<file path="src/rtl/add_sub_pkg.sv">
// Shared definitions for the registered add/subtract unit.
package add_sub_pkg;

    localparam int unsigned DefaultNumSize = 32;

    // Encoding of the add select input.
    typedef enum logic {
        OpSub = 1'b0,
        OpAdd = 1'b1
    } op_e;

    // Signed overflow is present when the carry into the sign bit and the carry out of it differ.
    function automatic logic signed_ovf(input logic c_msb_in, input logic c_out);
        return c_msb_in ^ c_out;
    endfunction

endpackage

</file>
<file path="src/rtl/add_sub_core.sv">
// Purely combinational ripple-carry adder that also exposes the carry into the MSB.
module add_sub_core #(
    parameter int unsigned NUM_SIZE = 32
) (
    input  logic [NUM_SIZE-1:0] a,
    input  logic [NUM_SIZE-1:0] b,
    input  logic                cin,
    output logic [NUM_SIZE-1:0] sum,
    output logic                cMsbIn,
    output logic                cOut
);

    logic [NUM_SIZE:0] carry;

    // Ripple the carry bit by bit so the carry into the MSB is available for the overflow flag.
    always_comb begin
        carry    = '0;
        sum      = '0;
        carry[0] = cin;
        for (int i = 0; i < NUM_SIZE; i++) begin
            sum[i]       = a[i] ^ b[i] ^ carry[i];
            carry[i + 1] = (a[i] & b[i]) | (carry[i] & (a[i] ^ b[i]));
        end
    end

    assign cMsbIn = carry[NUM_SIZE-1];
    assign cOut   = carry[NUM_SIZE];

endmodule

</file>
<file path="src/rtl/add_sub.sv">
// Registered signed two's-complement adder/subtractor with a signed-overflow flag.
// Subtraction is A + ~B + 1; the result wraps modulo 2^NUM_SIZE. NUM_SIZE must be >= 2.
module add_sub
    import add_sub_pkg::*;
#(
    parameter int unsigned NUM_SIZE = DefaultNumSize
) (
    input  logic                clk,
    input  logic                rstN,
    input  logic                add,
    input  logic [NUM_SIZE-1:0] dIn0,
    input  logic [NUM_SIZE-1:0] dIn1,
    output logic                overflow,
    output logic [NUM_SIZE-1:0] dOut
);

    logic [NUM_SIZE-1:0] b_eff;
    logic                cin;
    logic [NUM_SIZE-1:0] sum;
    logic                c_msb_in;
    logic                c_out;

    // Invert operand B and inject a carry for subtraction.
    always_comb begin
        if (op_e'(add) == OpAdd) begin
            b_eff = dIn1;
            cin   = 1'b0;
        end else begin
            b_eff = ~dIn1;
            cin   = 1'b1;
        end
    end

    add_sub_core #(
        .NUM_SIZE(NUM_SIZE)
    ) u_core (
        .a     (dIn0),
        .b     (b_eff),
        .cin   (cin),
        .sum   (sum),
        .cMsbIn(c_msb_in),
        .cOut  (c_out)
    );

    // Capture the result and overflow flag; reset clears both immediately.
    always_ff @(posedge clk or negedge rstN) begin
        if (!rstN) begin
            dOut     <= '0;
            overflow <= 1'b0;
        end else begin
            dOut     <= sum;
            overflow <= signed_ovf(c_msb_in, c_out);
        end
    end

endmodule

</file>
<file path="config.mk">
export PLATFORM = ihp-sg13g2
export DESIGN_NAME = add_sub
export DESIGN_NICKNAME = d
export VERILOG_FILES = /design/src/rtl/add_sub_pkg.sv /design/src/rtl/add_sub_core.sv /design/src/rtl/add_sub.sv
export SDC_FILE = /design/constraint.sdc
export NUM_CORES = 1
export LEC_CHECK = 0
export ABC_AREA = 1
export BUFFER_PORTS_ARGS = -buffer_cell sg13g2_buf_2
export CORE_MARGIN = 20
export CORE_UTILIZATION = 54
export DETAILED_ROUTE_END_ITERATION = 12
export GPL_TIMING_DRIVEN = 0
export HOLD_SLACK_MARGIN = 0.03
export MAX_ROUTING_LAYER = Metal4
export PLACE_DENSITY = 0.89
export REMOVE_ABC_BUFFERS = 1
export SLEW_MARGIN = 0
export SYNTH_ARGS = -nofsm -noshare
export SYNTH_HDL_FRONTEND = slang
export SYNTH_SLANG_ARGS = --single-unit
</file>
<file path="constraint.sdc">
create_clock -name clk -period 6.1 [get_ports clk]
set_clock_uncertainty 0.2 [all_clocks]
set_input_delay 0.915 -clock clk [delete_from_list [all_inputs] [get_ports clk]]
set_output_delay 0.915 -clock clk [all_outputs]
set_load 0.02 [all_outputs]
</file>
==> results by group, run 1 <==
Global routing
  – Total Routing Usage GR: 9.63%
  – First-pass GRT wire length: 11600 um
  – Total gr overflow: 0
  – Largest net degree at the start of global routing: 9
  – Vias in the first global route: 1774
  – Initial antenna violation count: 0

Floorplan
  – Site row count: 21
  – Die Span X: 126 um
  – Initial Utilization: 58.5%
  – Die ar.: 15800 um2
  – I/O pin count: 100
  – N_taps: 0
  – Core area: 6780 um2
  – Chip height: 126 um

Finish
  – Final Net Count: 419
  – ANT cells: 0
  – Synthesis-to-finish area growth: 27.6%
  – Commonest non-fill, non-tap cell in the layout: buf_2
  – Most frequent cells in the layout: buf_2 (99), xor2_1 (60), nand2_2 (55)
  – Share of cells above drive strength 1: 45.7%
  – Fin util: 74.6%
  – # fillers: 335

Synthesis
  – Main area contributors after synthesis: dfrbpq_1 (41%), xor2_1 (22%), nand2_2 (15%)
  – Seq/Total Area, Yosys: 40.8%
  – Top cell type's share of synthesized area: 40.8%
  – Seq cells post-synth: 33
  – Syn Std Cell Area: 3960 um2
  – Syn avg cell area: 16.8 um2
  – Yosys warns: 1
  – Unique masters post-synth: 14
  – Post-synth top area cell: dfrbpq_1
  – Synth Instances: 236

Critical path
  – Setup crit end kind: flop
  – Crit path top cell by count: nand2_2
  – Worst EP required: 6.00 ns
  – Critical path arrival: 4.69 ns
  – CP peak stage delay: 0.26 ns
  – Worst-path cell with the longest stage delay: buf_1
  – Crit. Startpoint: add
  – CP startpoint kind: primary input
  – Setup CP Type: in2reg
  – Crit Path Max Fanout: 8

Timing
  – Final hold violation count: 0
  – Slew Limit Fails: 0
  – Measured slew at the worst slew-check pin: 0.244 ns
  – Max-fanout violation count: 0
  – RSZ-0062 raised after global routing: false
  – Max Freq: 209 MHz
  – Final setup TNS: 0 ns
  – Final Critical Period: 4.79 ns
  – Final Cycle Share: 78.5%
  – Worst slew margin: 90.3%
  – Setup ws final: 1.31 ns
  – Final setup violation count: 0

Power and ir drop
  – Power Density: 141 nW/um2
  – Pleak: 138 nW
  – Peak supply drop: 0.711 mV

Routing
  – Drt pass-1 iters: 4
  – Drt via density: 4.70
  – DRT iter0 DRCs: 43
  – DRC Markers: 0
  – DR vias: 1679
  – Wirelength, routed: 7930 um
  – Routed wire per std cell: 22.2 um
  – Antenna-violating nets left: 0

Placed design
  – Placer congestion estimate: 0.644
  – Hpwl dp: 6920 um
  – Pre-CTS WS: 1.04 ns
  – Port Buffer Count: 99

Clock network
  – Cts repair resizes: 0
  – Hold_buf cts: 0
  – Clk root buf: buf_4
  – Post-CTS Setup Repair Bufs: 0
  – CTS tree: built
  – # H-tree levels: 3
  – # clock sinks: 33
  – CTS Buf Count: 9
  – Clock Pin Slew Worst Setup and Hold Paths: 0.04 ns
  – Clock buffer depth: 2

Status
  – Status: completed

Hold path
  – Hold Crit Start: dIn0[0]
  – Min-delay worst type: in2reg

Job
  – Max cap viols: 0
==> state kept, by name (all words and copies together), names as in the netlist <==
signal,flops
overflow,1
dOut,32
==> cells in the mapped netlist, drive strengths merged <==
| cell | instances |
|---|---|
| a21oi | 2 |
| buf | 4 |
| dfrbpq | 33 |
| inv | 6 |
| nand2 | 93 |
| nand3 | 3 |
| nor2 | 2 |
| nor2b | 1 |
| o21ai | 2 |
| xnor2 | 30 |
| xor2 | 60 |
==> through the flow <==
stage	hold WS [ns]	power [mW]	cells	area, um2
after CTS	0.659	0.721	357	5060
after global routing	0.654	0.746	357	5060
final	0.664	0.714	357	5060
after global placement	0.872	0.600	331	4820
after floorplan	0.788	0.519	232	3920
after detailed placement	0.883	0.610	341	4890
==> path summary, 6_finish.rpt <==
check                      cells past startpoint                 end
setup / recovery                              62  overflow$_DFF_PN0_
hold / removal                                 2   dOut[0]$_DFF_PN0_
max in group asynchronous                      3  dOut[22]$_DFF_PN0_
min in group asynchronous                      2   dOut[3]$_DFF_PN0_
==> final cells by class <==
cell class / instances / area (um2) / share of cell area [%]
Clock inverter: 7 / 38.1 / 0.753
Sequential cell: 33 / 1620 / 32.0
Clock buffer: 9 / 131 / 2.58
Multi-Input combinational cell: 193 / 2270 / 44.9
Timing Repair Buffer: 109 / 971 / 19.2
Inverter: 6 / 32.7 / 0.646
==> critical path: cells and delay by family <==
kind | cells | cell delay (ns)
buf+inv | 3 | 0.49
xor+xnor | 2 | 0.30
simple gates | 57 | 2.98
==> power breakdown <==
part	internal (mW)	switching [mW]	total, mW
combinational	0.0952	0.125	0.221
sequential	0.373	0.00949	0.383
clock	0.0574	0.0531	0.111
==> layer usage <==
layer   wire length (um)  global-route usage (%)  up-vias  share of wire (%)
Metal1                 -                       -      980                  -
Metal2              5130                    20.2      689                 65
Metal3              2760                    8.89       10                 35
Metal4                44                       0        0               0.55
Metal5                 0                       -        -                  0
==> logic make-up (layout without fill, tap and decap cells) <==
kind of cell,Yosys count,after routing,share of synthesized area (%)
and+or+nand+nor,99,99,23.3
xor gates and xnor gates,90,90,33.0
DFF,33,33,40.8
buffers and inverters,10,131,2.01
AOI/OAI and AO/OA,4,4,0.915
Power figures use the tool's default switching activity.
==> inputs of run 2 (changes only) <==
ABC_AREA = 0   (was 1)
CORE_UTILIZATION = 58   (was 54)
PLACE_DENSITY = 0.85   (was 0.89)
clock period = 5 ns   (was 6.1 ns; I/O delays follow)
==> results by group, run 2 <==
Routing
  – Drt via density: 6.31 (+34%)
  – Wirelength, routed: 16200 um (+100%)
  – DR vias: 4334 (+160%)
  – DRT iter0 DRCs: 411 (+860%)
  – Routed wire per std cell: 23.6 um (+6.1%)
  – Antenna-violating nets left: 0 (unchanged)
  – DRC Markers: 0 (unchanged)
  – Drt pass-1 iters: 4 (unchanged)

Timing
  – Max-fanout violation count: 0 (unchanged)
  – Final hold violation count: 0 (unchanged)
  – Slew Limit Fails: 0 (unchanged)
  – Final setup TNS: 0 ns (unchanged)
  – Final setup violation count: 0 (unchanged)
  – Worst slew margin: 75.3% (-15 points)
  – RSZ-0062 raised after global routing: false
  – Measured slew at the worst slew-check pin: 0.618 ns (+0.374 ns)
  – Hold Slack: 0.504 ns (-0.161 ns)
  – Final Critical Period: 4.50 ns
  – Final Cycle Share: 90.0%
  – Max Freq: 222 MHz

Clock network
  – Clock Pin Slew Worst Setup and Hold Paths: 0.04 ns (about the same)
  – Clock buffer depth: 2 (unchanged)
  – # clock sinks: 33 (unchanged)
  – # H-tree levels: 3 (unchanged)
  – CTS Buf Count: 9 (unchanged)
  – Post-CTS Setup Repair Bufs: 0 (unchanged)
  – Hold_buf cts: 0 (unchanged)
  – CTS tree: built
  – Clk root buf: buf_4
  – Cts repair resizes: 0 (unchanged)

Finish
  – Share of cells above drive strength 1: 17.2% (-28 points)
  – Top reg by flops: dOut
  – Most frequent cells in the layout: buf_2 (99), xnor2_1 (74), o21ai_1 (66)
  – Final Net Count: 749 (+79%)
  – Synthesis-to-finish area growth: 9.73%
  – ANT cells: 0 (unchanged)
  – Largest regs: dOut x32, overflow x1
  – Max reg flops: 32 (unchanged)
  – Commonest non-fill, non-tap cell in the layout: buf_2

Critical path
  – Setup crit end kind: flop
  – Critical path arrival: 4.41 ns (-0.28 ns)
  – CP startpoint kind: primary input
  – Worst EP required: 4.91 ns (-1.09 ns)
  – Crit Path Max Fanout: 8 (unchanged)
  – Setup CP Type: in2reg

Hold path
  – Min-delay worst type: in2reg
  – Hold Crit Start: dIn0[31]
  – Min-Delay Path Depth: 3 (+1)
  – Hold EP: overflow$_DFF_PN0_

Synthesis
  – Synth Instances: 591 (+150%)
  – Commonest cells in the netlist: xnor2_1 (74), o21ai_1 (66), nor2_1 (55)
  – Most frequent cell after synthesis: xnor2_1
  – Main area contributors after synthesis: dfrbpq_1 (22%), xnor2_1 (15%), o21ai_1 (8.2%)
  – Top cell type's share of synthesized area: 22.2% (-19 points)
  – Syn Std Cell Area: 7290 um2 (+84%)
  – Top FF cell, synth: dfrbpq_1
  – Yosys warns: 1 (unchanged)
  – Seq cells post-synth: 33 (unchanged)
  – Syn avg cell area: 12.3 um2 (-27%)
  – Unique masters post-synth: 37 (+23)
  – Post-synth top area cell: dfrbpq_1
  – Seq/Total Area, Yosys: 22.2% (-19 points)

Floorplan
  – Site row count: 28 (+33%)
  – N_taps: 0 (unchanged)
  – Die ar.: 23100 um2 (+46%)
  – Initial Utilization: 61.6% (+3.1 points)
  – Chip height: 152 um (+21%)
  – Die Span X: 152 um (+21%)
  – Core area: 11800 um2 (+75%)
  – I/O pin count: 100 (unchanged)

Placed design
  – Placer congestion estimate: 0.695 (+7.9%)
  – Port Buffer Count: 99 (unchanged)
  – Hpwl dp: 13200 um (+91%)

Global routing
  – First-pass GRT wire length: 25500 um (+120%)
  – Largest net degree at the start of global routing: 9 (unchanged)
  – Initial antenna violation count: 0 (unchanged)
  – Total gr overflow: 0 (unchanged)
  – Vias in the first global route: 4116 (+130%)
  – Total Routing Usage GR: 13.0% (+3.4 points)

Power and ir drop
  – Pleak: 280 nW (+100%)
  – Peak supply drop: 2.16 mV (+200%)
  – Power Density: 119 nW/um2 (-16%)

Job
  – Max cap viols: 0 (unchanged)

Status
  – Status: completed
run 2: worst max path at each step:
stage                     cells after the start  slack (ns)  startpoint                  to
after floorplan                              14        1.78     dIn1[0]  dOut[31]$_DFF_PN0_
after global placement                       14        0.49         add  dOut[31]$_DFF_PN0_
after detailed placement                     20        0.33         add  dOut[31]$_DFF_PN0_
after CTS                                    20        0.57         add  dOut[31]$_DFF_PN0_
after global routing                         20        0.28         add  overflow$_DFF_PN0_
final                                        20        0.50         add  dOut[31]$_DFF_PN0_
run 2: report_power, final:
group / switching, mW / internal (mW)
registers: 0.0115 / 0.444
clock network: 0.0737 / 0.0701
logic: 0.205 / 0.145
total: 0.290 / 0.658
run 2: cells by family (layout without fill, tap and decap cells):
family / after synthesis / count (layout) / share of synthesized area [%]
multiplexers: 3 / 3 / 0.772
AO/OA/AOI/OAI: 170 / 170 / 23.8
flip-flops: 33 / 33 / 22.2
AND/OR/NAND/NOR: 212 / 212 / 25.5
XOR/XNOR: 83 / 83 / 16.5
buffers and inverters: 90 / 186 / 11.2
run 2: per-stage QoR:
stage	total power, mW	worst slack [ns]	instances	instance area, um2	util, %
global placement	0.788	0.486	636	7580	64.0
finish	0.949	0.500	687	8000	67.6
detailed placement	0.808	0.335	671	7830	66.1
global route	0.996	0.278	687	8000	67.6
floorplan	0.664	1.78	537	6680	-
CTS	0.952	0.571	687	8000	67.6
run 2: final cells by class:
type,count,area [um2]
flip-flops and latches,33,1620
clock buffers,9,131
inverters,36,203
multi-input cells,468,4860
repair buffers,134,1150
fillers,648,3840
clock inverters,7,38.1
run 2: worst max-delay path: stages:
cell      delay, ns
buf_2          0.05
buf_1          0.13
buf_1          0.17
buf_1          0.23
inv_4          0.04
buf_1          0.12
buf_1          0.20
buf_1          0.18
and3_1         0.11
a221oi_1       0.51
or4_1          0.27
a221oi_1       0.13
a221oi_1       0.32
a221oi_1       0.18
and4_1         0.18
o21ai_1        0.11
nand3b_1       0.34
mux2_1         0.22
nor3_2         0.08
xnor2_1        0.09
run 2: per-layer routing:
metal	vias up	share of wire, %	global-route usage (%)	wire [um]
Metal1	2213	-	-	-
Metal5	-	0	-	0
Metal4	0	5.9	0.669	951
Metal3	184	40	12.8	6510
Metal2	1937	54	25.8	8740
==> inputs of run 3 (changes only) <==
CORE_ASPECT_RATIO = 1.4   (was not set)
CORE_MARGIN = 22   (was 20)
==> results by group, run 3 (synthesis results as in run 2) <==
Global routing
  – First-pass GRT wire length: 25000 um (-1.6%)
  – Initial antenna violation count: 0 (unchanged)
  – Total Routing Usage GR: 12.5% (-0.56 points)
  – Total gr overflow: 0 (unchanged)
  – Vias in the first global route: 3960 (-3.8%)
  – Largest net degree at the start of global routing: 9 (unchanged)

Floorplan
  – Die ar.: 24500 um2 (+5.9%)
  – Initial Utilization: 60.0% (-1.6 points)
  – Chip height: 177 um (+16%)
  – Core area: 12200 um2 (+2.7%)
  – Site row count: 34 (+21%)
  – N_taps: 0 (unchanged)
  – I/O pin count: 100 (unchanged)
  – Die Span X: 139 um (-8.8%)

Finish
  – ANT cells: 0 (unchanged)
  – Synthesis-to-finish area growth: 9.63% (about the same)
  – Largest regs: dOut x32, overflow x1
  – Max reg flops: 32 (unchanged)
  – Share of cells above drive strength 1: 17.2% (+0.025 points)
  – # fillers: 698 (+7.7%)
  – Top reg by flops: dOut
  – Most frequent cells in the layout: buf_2 (99), xnor2_1 (74), o21ai_1 (66)
  – Final Net Count: 748 (-0.13%)
  – Commonest non-fill, non-tap cell in the layout: buf_2

Timing
  – Final hold violation count: 0 (unchanged)
  – Measured slew at the worst slew-check pin: 0.502 ns (-0.116 ns)
  – Final Cycle Share: 85.5% (-4.5 points)
  – Max-fanout violation count: 0 (unchanged)
  – Max Freq: 234 MHz (+5.3%)
  – Final setup TNS: 0 ns (unchanged)
  – Setup ws final: 0.724 ns (+0.225 ns)
  – Slew Limit Fails: 0 (unchanged)
  – RSZ-0062 raised after global routing: false
  – Final Critical Period: 4.28 ns (-0.225 ns)
  – Final setup violation count: 0 (unchanged)
  – Worst slew margin: 80.0% (+4.6 points)

Clock network
  – Post-CTS Setup Repair Bufs: 0 (unchanged)
  – Clk root buf: buf_4
  – Hold_buf cts: 0 (unchanged)
  – # H-tree levels: 3 (unchanged)
  – Clock buffer depth: 2 (unchanged)
  – CTS tree: built
  – Cts repair resizes: 0 (unchanged)
  – Clock Pin Slew Worst Setup and Hold Paths: 0.04 ns (about the same)
  – # clock sinks: 33 (unchanged)
  – CTS Buf Count: 9 (unchanged)

Critical path
  – Setup crit end kind: flop
  – Crit Path Max Fanout: 8 (unchanged)
  – Critical path arrival: 4.17 ns (-0.24 ns)
  – CP startpoint kind: primary input
  – Crit. Startpoint: add
  – Worst EP required: 4.89 ns (-0.02 ns)
  – Setup CP Type: in2reg

Power and ir drop
  – Internal power: 658 uW (about the same)
  – Sequential cell fraction of total power: 48.0% (about the same)
  – Sw Share: 30.4% (-0.16 points)
  – Pleak: 293 nW (+4.6%)
  – Peak supply drop: 1.05 mV (-51%)
  – Sw power: 288 uW (-0.76%)
  – Clk network pwr share: 15.3% (about the same)
  – Power Density: 118 nW/um2 (-0.14%)
  – Gate power share: 36.7% (about the same)

Routing
  – DRT iter0 DRCs: 274 (-33%)
  – Routed wire per std cell: 23.2 um (-1.4%)
  – Drt via density: 6.19 (-1.9%)
  – Drt pass-1 iters: 4 (unchanged)
  – DRC Markers: 0 (unchanged)
  – DR vias: 4244 (-2.1%)
  – Wirelength, routed: 15900 um (-1.6%)
  – Antenna-violating nets left: 0 (unchanged)

Placed design
  – Pre-CTS WS: 0.514 ns (+0.179 ns)
  – Placer congestion estimate: 0.694 (-0.13%)
  – Hpwl dp: 13100 um (-0.55%)
  – Port Buffer Count: 99 (unchanged)

Status
  – Status: completed

Job
  – Max cap viols: 0 (unchanged)

Hold path
  – Hold Crit Start: dIn0[31]
  – Min-delay worst type: in2reg
[run 3: cell types whose count changed in the layout (fill, tap and decap cells not counted), sizes merged]
cell / before / now
buf: 143 / 142
[run 3: power by group through the flow]
| stage | logic (mW) | clock network (mW) | registers (mW) |
|---|---|---|---|
| detailed placement | 0.347 | 0 | 0.459 |
| global route | 0.380 | 0.162 | 0.459 |
| CTS | 0.348 | 0.151 | 0.455 |
| finish | 0.347 | 0.145 | 0.455 |
| floorplan | 0.165 | 0 | 0.500 |
| global placement | 0.329 | 0 | 0.458 |
[run 3: worst max-delay path, cell delays in order]
cell and delay [ns]:
buf_2 0.07, buf_1 0.14, buf_1 0.20, buf_1 0.24
inv_4 0.04, buf_1 0.14, buf_1 0.18, and3_1 0.12
a221oi_1 0.43, or4_1 0.25, a221oi_1 0.14, a221oi_1 0.32
a221oi_1 0.17, and4_1 0.17, o21ai_1 0.11, nand3b_1 0.31
mux2_1 0.21, nor3_2 0.08, xnor2_1 0.09
[run 3: final cells by class]
cell class	count	area, um2	area share (%)
multi-input cells	468	4860	60.8
repair buffers	133	1140	14.3
clock buffers	9	131	1.63
clock inverters	7	38.1	0.477
flip-flops and latches	33	1620	20.2
inverters	36	203	2.54
[run 3: worst paths after layout]
kind | endpoint | cells after the start
setup / recovery | dOut[31]$_DFF_PN0_ | 19
hold / removal | overflow$_DFF_PN0_ | 3
min in group asynchronous | dOut[11]$_DFF_PN0_ | 2
max in group asynchronous | dOut[21]$_DFF_PN0_ | 3
[run 3: metal layers]
metal / share of wire [%] / global-route usage [%] / wire [um] / up-vias
Metal1: - / - / - / 2214
Metal2: 58 / 26.2 / 9180 / 1855
Metal3: 37 / 11.2 / 5870 / 175
Metal4: 5.6 / 0.443 / 890 / 0
Metal5: 0 / - / 0 / -
[run 3: metrics by stage]
stage | hold WS, ns | instance area (um2) | util (%) | cells | power [mW]
floorplan | 0.623 | 6680 | - | 537 | 0.664
global placement | 0.735 | 7580 | 62.3 | 636 | 0.788
detailed placement | 0.738 | 7820 | 64.4 | 670 | 0.806
CTS | 0.500 | 7990 | 65.8 | 686 | 0.954
global route | 0.495 | 7990 | 65.8 | 686 | 1.00
finish | 0.516 | 7990 | 65.8 | 686 | 0.946
